$ cat src/rtl/jk_pkg.sv
// Shared types and defaults for the JK bank driver: FSM states, JK command
// encodings and parameter defaults.
package jk_pkg;

    localparam int DEF_WIDTH     = 8;
    localparam int DEF_MAX_RETRY = 3;

    typedef enum logic [2:0] {
        ST_IDLE   = 3'd0,
        ST_DRIVE  = 3'd1,
        ST_SETTLE = 3'd2,
        ST_CHECK  = 3'd3,
        ST_DONE   = 3'd4
    } state_t;

    // Encoded as {j,k} so a command can be assigned straight onto the pins.
    typedef enum logic [1:0] {
        JK_HOLD = 2'b00,
        JK_RST  = 2'b01,
        JK_SET  = 2'b10,
        JK_TGL  = 2'b11
    } jk_cmd_t;

endpackage

$ cat src/rtl/jk_excite.sv
// Per-bit JK excitation: chooses the command that moves one flop from q to
// target, using toggle or set/reset depending on tgl_mode.
module jk_excite
    import jk_pkg::*;
(
    input  logic q,
    input  logic target,
    input  logic tgl_mode,
    output logic j,
    output logic k
);

    jk_cmd_t cmd;

    always_comb begin
        cmd = JK_HOLD;
        if (q != target) begin
            if (tgl_mode)
                cmd = JK_TGL;
            else if (target)
                cmd = JK_SET;
            else
                cmd = JK_RST;
        end
    end

    assign {j, k} = cmd;

endmodule

$ cat src/rtl/jk_bank_driver.sv
// Drives a bank of JK flops to a requested state and verifies the readback.
// Define JK_DRV_RETRY_EN to re-drive up to MAX_RETRY extra times on a mismatch.
module jk_bank_driver
    import jk_pkg::*;
#(
    parameter int WIDTH     = DEF_WIDTH,
    parameter int MAX_RETRY = DEF_MAX_RETRY
)
(
    input  logic             clk,
    input  logic             rst_n,
    input  logic             req_valid,
    output logic             req_ready,
    input  logic [WIDTH-1:0] target,
    input  logic             tgl_mode,
    input  logic [WIDTH-1:0] q_fb,
    output logic [WIDTH-1:0] j,
    output logic [WIDTH-1:0] k,
    output logic             done,
    output logic             err,
    output logic             busy
);

    state_t           state;
    logic [WIDTH-1:0] target_reg;
    logic             tgl_reg;
    logic [WIDTH-1:0] j_next;
    logic [WIDTH-1:0] k_next;
    logic             match;

    // Excitation always works from the live readback, so a retry naturally
    // re-targets only the bits that are still wrong.
    generate
        for (genvar gi = 0; gi < WIDTH; gi++) begin : g_bit
            jk_excite u_excite (
                .q        (q_fb[gi]),
                .target   (target_reg[gi]),
                .tgl_mode (tgl_reg),
                .j        (j_next[gi]),
                .k        (k_next[gi])
            );
        end
    endgenerate

    assign match     = (q_fb == target_reg);
    assign req_ready = (state == ST_IDLE);

`ifdef JK_DRV_RETRY_EN
    localparam int RW = (MAX_RETRY > 0) ? $clog2(MAX_RETRY + 1) : 1;
    logic [RW-1:0] retry_cnt;
    logic          retry_ok;
    assign retry_ok = (retry_cnt < RW'(MAX_RETRY));
`endif

    always_ff @(posedge clk or negedge rst_n) begin
        if (!rst_n) begin
            state      <= ST_IDLE;
            target_reg <= '0;
            tgl_reg    <= 1'b0;
            j          <= '0;
            k          <= '0;
            done       <= 1'b0;
            err        <= 1'b0;
            busy       <= 1'b0;
`ifdef JK_DRV_RETRY_EN
            retry_cnt  <= '0;
`endif
        end else begin
            // j/k and the completion flags are pulses; default them low.
            j    <= '0;
            k    <= '0;
            done <= 1'b0;
            err  <= 1'b0;
            case (state)
                ST_IDLE: begin
                    if (req_valid) begin
                        target_reg <= target;
                        tgl_reg    <= tgl_mode;
                        busy       <= 1'b1;
                        state      <= ST_DRIVE;
`ifdef JK_DRV_RETRY_EN
                        retry_cnt  <= '0;
`endif
                    end
                end
                ST_DRIVE: begin
                    j     <= j_next;
                    k     <= k_next;
                    state <= ST_SETTLE;
                end
                ST_SETTLE: begin
                    state <= ST_CHECK;
                end
                ST_CHECK: begin
                    if (match) begin
                        done  <= 1'b1;
                        state <= ST_DONE;
`ifdef JK_DRV_RETRY_EN
                    end else if (retry_ok) begin
                        retry_cnt <= retry_cnt + RW'(1);
                        state     <= ST_DRIVE;
`endif
                    end else begin
                        err   <= 1'b1;
                        state <= ST_DONE;
                    end
                end
                ST_DONE: begin
                    busy  <= 1'b0;
                    state <= ST_IDLE;
                end
                default: begin
                    busy  <= 1'b0;
                    state <= ST_IDLE;
                end
            endcase
        end
    end

endmodule
$ cat config.mk
export PLATFORM = ihp-sg13g2
export DESIGN_NAME = jk_bank_driver
export DESIGN_NICKNAME = d
export VERILOG_FILES = /design/src/rtl/jk_pkg.sv /design/src/rtl/jk_excite.sv /design/src/rtl/jk_bank_driver.sv
export SDC_FILE = /design/constraint.sdc
export NUM_CORES = 1
export LEC_CHECK = 0
export BUFFER_PORTS_ARGS = -buffer_cell sg13g2_buf_2
export CAP_MARGIN = 20
export CORE_MARGIN = 24
export CORE_UTILIZATION = 50
export DETAILED_ROUTE_END_ITERATION = 16
export HOLD_SLACK_MARGIN = 0.05
export PLACE_DENSITY_LB_ADDON = 0.3
export SETUP_SLACK_MARGIN = 0.15
export SLEW_MARGIN = 20
export SYNTH_ARGS = -nofsm -noshare
export SYNTH_HDL_FRONTEND = slang
export SYNTH_SLANG_ARGS = --single-unit
$ cat constraint.sdc
create_clock -name clk -period 1 [get_ports clk]
set_input_delay 0.15 -clock clk [delete_from_list [all_inputs] [get_ports clk]]
set_output_delay 0.15 -clock clk [all_outputs]
set_load 0.02 [all_outputs]
==> results of run 1 <==
-- synthesized netlist by cell type (all sizes together) --
cell / number / area share [%]
xnor2: 1 / 0.60
nor2b: 16 / 6.0
buf: 4 / 2.1
a21oi: 17 / 6.4
nor4: 2 / 0.90
and3: 1 / 0.53
nor3: 2 / 1.1
o21ai: 1 / 0.38
nand2: 2 / 0.90
mux2: 9 / 6.8
nand3b: 1 / 0.53
inv: 2 / 0.45
xor2: 8 / 4.8
dfrbpq: 31 / 63
nor2: 19 / 5.7
-- final timing paths --
check | endpoint | slack, ns | cells past startpoint
setup / recovery | target_reg[0] | 0.18 | 5
hold / removal | target_reg[6] | 0.1 | 2
setup reg to reg | target_reg[0] | 0.18 | 5
hold reg to reg | busy | 0.31 | 2
max in group asynchronous | k[5] | 0.56 | 2
min in group asynchronous | busy | 0.15 | 1
-- power by group --
part	internal (mW)	switching (mW)
clock	0.179	0.267
sequential	2.28	0.168
combinational	0.589	0.613
total	3.05	1.05
-- worst max-delay path: cells and delay by family (launching register included) --
family	cells	cell delay (ns)
AND/OR/NAND/NOR	2	0.17
flip-flops	1	0.20
buffers and inverters	2	0.20
multiplexers	1	0.14
-- final cells by class --
type / count / area share [%]
inverters: 2 / 0.369
multi-input cells: 79 / 29.0
clock buffers: 9 / 2.77
flip-flops and latches: 31 / 51.7
repair buffers: 53 / 16.0
clock inverters: 1 / 0.185
-- metal layers --
| metal | track usage [%] | vias to the layer above | wire (microns) |
|---|---|---|---|
| Metal4 | 0 | 0 | 56 |
| Metal1 | - | 527 | - |
| Metal3 | 6.84 | 13 | 1780 |
| Metal5 | 0 | - | 0 |
| Metal2 | 12.5 | 421 | 2460 |
-- logic make-up (layout without fill, tap and decap cells) --
kind of cell	count (synthesis)	after routing	share of synthesized area, %
AOI/OAI and AO/OA	18	18	6.76
and+or+nand+nor	43	43	15.6
buffers and inverters	6	65	2.55
DFF	31	31	62.9
xor gates and xnor gates	9	9	5.41
muxes	9	9	6.76
-- what timing repair did --
action / 4_1_cts / 5_1_grt
endpoints found under the hold margin: 0 / 0
pin swaps: 2 / 1
setup buffers: 3 / 2
endpoints found under the setup margin: 7 / 18
resized for setup: 4 / 3
==> impl_metrics.ini, run 1 <==
[clock_tree]
numClockSinks = 31
cts-root-buf = buf_2
clock_latency_ns = 0.24
ctsHoldBuffers = 0
cts.path.max_buffers = 2
cts_buffers = 9
cts.clk_slew.worst_paths_ns = 0.06
cts_tree = built
h-tree-depth = 3

[route]
wl_microns = 4300
vias = 961
drc = 0
ant_nets = 0
wire_per_inst_microns = 24.6
drtPass1Iterations = 4
first_iter_violations = 53
routed_via_density = 5.49

[sta]
fin_crit_ns = 0.824
hold_ws_ns = 0.0959
setup_viol = 0
layout_setup_ws_ns = 0.176
max_freq_mhz = 1210
final_hold_viol_count = 0
setup_tns_ns = 0
finalCritPeriodShare_pct = 82.4
rsz0062_at_grt = true
tightest_slew_ns = 0.210
worst_clock_skew_ns = 0.0143
drv_slew = 0
slew_headroom_pct = 91.6
drv_fanout = 0

[critical_path]
cp-end-kind = register
path_cells = nor3_2 -> buf_1 -> nand2_2 -> buf_2 -> mux2_1
cp_slowest_cell = dfrbpq_2
crit_arrival_ns = 0.94
required_ns = 1.11
cp_max_fo = 4
critPathMaxStageDelay_ns = 0.20
startpoint_type = register
worstReg2RegStart = state[0]
critPathKind = reg -> reg
startpoint = state[0]

[floorplan]
coreArea_sq_um = 4440
die_h_microns = 117
placementRows = 17
die_w_microns = 117
start_util_pct = 54.4
dieArea_sq_um = 13800
ios = 40
tap_cells = 0

[final_layout]
fin_util_pct = 66.4
syn_to_final_growth_pct = 22.2
layout.nets = 196
fill_cells = 225
regArea_sq_um = 1520
layout.cells.non_filler = 175
drive_gt1_share_pct = 35.4
diodes = 0
final_cell_area_sq_um = 2950
final_common_cell = buf_2
multi_input_area_sq_um = 856
final_cell_mix = buf_2 (53), dfrbpq_1 (28), nor2_1 (19), a21oi_1 (17), nor2b_1 (16)

[place]
place.gp.congestion = 0.507
post_dp_cell_area_sq_um = 2790
portBuffers = 39
dp.cells = 160
dp_slack_ns = 0.0936
hpwl_microns = 3340

[logic_synthesis]
ys_types = 17
synth-seq-cells = 31
synth_nets = 136
ys_warn_count = 1
synth_cells = 116
synth-seq-area-share_pct = 62.9
syn_avg_cell_area_sq_um = 20.8
synthesis.area_sq_um = 2410

[outcome]
status = finished clean

[hold_path]
hp-start = target[6]
hp-class = in -> reg

[global_route]
antenna_found_initial = 0
grt_use_total_pct = 4.66
grt_pass1_vias = 1062
grt_pass1_wl_microns = 6750
grt_max_degree = 9
grt.overflow.total = 0

[pwr]
power_leakage_nw = 109
p_per_area_nw_per_um2 = 1390
total_power_mw = 4.10
vdd_drop_max_uv = 9360

[job]
drv_cap = 0
No activity file was read; power rests on OpenSTA's default activity.
==> inputs of run 2 (changes only) <==
==> constraint.sdc (replaced) <==
create_clock -name clk -period 0.9 [get_ports clk]
set_input_delay 0.135 -clock clk [delete_from_list [all_inputs] [get_ports clk]]
set_output_delay 0.135 -clock clk [all_outputs]
set_load 0.02 [all_outputs]
==> impl_metrics.ini, run 2 (synthesis results as in run 1) <==
[pwr]
switching_power_mw = 1.29
power_leakage_nw = 101
p_seq_share_pct = 56.4
comb_power_share_pct = 32.0
clkPwrFrac_pct = 11.5
vdd_drop_max_uv = 8610
p_int_mw = 3.59
sw_frac_of_total_pct = 26.5
total_power_mw = 4.88
p_per_area_nw_per_um2 = 1550

[clock_tree]
numClockSinks = 31
h-tree-depth = 3
cts_tree = built
cts.clk_slew.worst_paths_ns = 0.05
cts-root-buf = buf_2
cts.path.max_buffers = 2
clock_latency_ns = 0.23
ctsHoldBuffers = 0
cts_buffers = 9

[final_layout]
layout.nets = 203
diodes = 0
final_cell_mix = buf_2 (51), dfrbpq_1 (25), buf_1 (19)
fin_util_pct = 71.0
layout.cells.non_filler = 187
final_common_cell = buf_2
drive_gt1_share_pct = 44.4
syn_to_final_growth_pct = 30.5

[route]
ant_nets = 0
wl_microns = 4490
wire_per_inst_microns = 24.0
routed_via_density = 5.36
vias = 1002
drtPass1Iterations = 4
first_iter_violations = 32
drc = 0

[sta]
max_freq_mhz = 1220
drv_fanout = 0
final_hold_viol_count = 0
setup_tns_ns = 0
drv_slew = 0
tightest_slew_ns = 0.196
finalCritPeriodShare_pct = 91.4
fin_crit_ns = 0.823
slew_headroom_pct = 92.2
setup_viol = 0
rsz0062_at_grt = true
worst_clock_skew_ns = 0.0120

[floorplan]
ios = 40
tap_cells = 0
die_w_microns = 117
dieArea_sq_um = 13800
start_util_pct = 54.4
placementRows = 17
coreArea_sq_um = 4440
die_h_microns = 117

[global_route]
grt.overflow.total = 0
antenna_found_initial = 0
grt_use_total_pct = 4.76
grt_pass1_vias = 1073
grt_pass1_wl_microns = 6930
grt_max_degree = 9

[outcome]
status = finished clean

[job]
drv_cap = 0

[place]
dp.cells = 164
portBuffers = 39
place.gp.congestion = 0.507
hpwl_microns = 3390

[critical_path]
cp_max_fo = 2
crit_arrival_ns = 0.69
cp-end-kind = output pin
startpoint_type = register
critPathKind = reg -> out
required_ns = 0.76

[hold_path]
hp-class = in -> reg
[run 2: cell types whose count changed in the layout (fill, tap and decap cells not counted), sizes merged]
cell | before | now
buf | 62 | 74
[run 2: metrics by stage]
| step | setup slack [ns] | cell area [sq um] | hold WS, ns |
|---|---|---|---|
| 6_report | 0.0770 | 3150 | 0.0938 |
| 3_5_place_dp | 0.0540 | 2820 | 0.289 |
| 4_1_cts | 0.0558 | 3060 | 0.0779 |
| 2_1_floorplan | 0.0914 | 2420 | 0.232 |
| 3_3_place_gp | 0.0926 | 2820 | 0.282 |
| 5_1_grt | 0.0111 | 3150 | 0.0595 |
[run 2: final timing paths]
check                      startpoint             to  slack, ns  cells after the start
max                          state[2]      req_ready       0.08                      2
min                         target[7]  target_reg[7]       0.09                      2
max reg2reg                  state[2]           done       0.08                      5
min reg2reg                      busy           busy       0.30                      2
max in group asynchronous       rst_n           k[0]       0.52                      2
min in group asynchronous       rst_n  target_reg[5]       0.23                      2
[run 2: area by class of cell]
class / instances / area, sq um
sequential: 31 / 1530
multi-input combinational: 79 / 920
fill: 207 / 1290
timing repair buffer: 60 / 568
clock buffer: 14 / 118
inverter: 2 / 10.9
clock inverter: 1 / 5.44
[run 2: worst max-delay path: stages, from the launching register on]
cell and delay (ns):
dfrbpq_2 0.21, nor3_2 0.13, buf_2 0.13
[run 2: power groups by stage]
stage                     Sequential [mW]  Combinational, mW  Clock (mW)
after CTS                            2.75               1.42       0.579
after global placement               2.77               1.19           0
after global routing                 2.79               1.72       0.640
final                                2.75               1.56       0.563
after detailed placement             2.80               1.22           0
after floorplan                      2.85              0.773           0
[run 2: layer usage]
layer   vias to the layer above  track usage [%]  routed length (microns)
Metal1                      548                -                        -
Metal3                       16             6.91                     1840
Metal4                        0                0                      118
Metal5                        -                0                        0
Metal2                      438             12.8                     2530
[run 2: what timing repair did]
action	CTS	global route
setup endpoints to repair	28	29
hold endpoints to repair	0	0
gates resized for setup	15	19
pin swaps	4	16
setup buffers	7	1
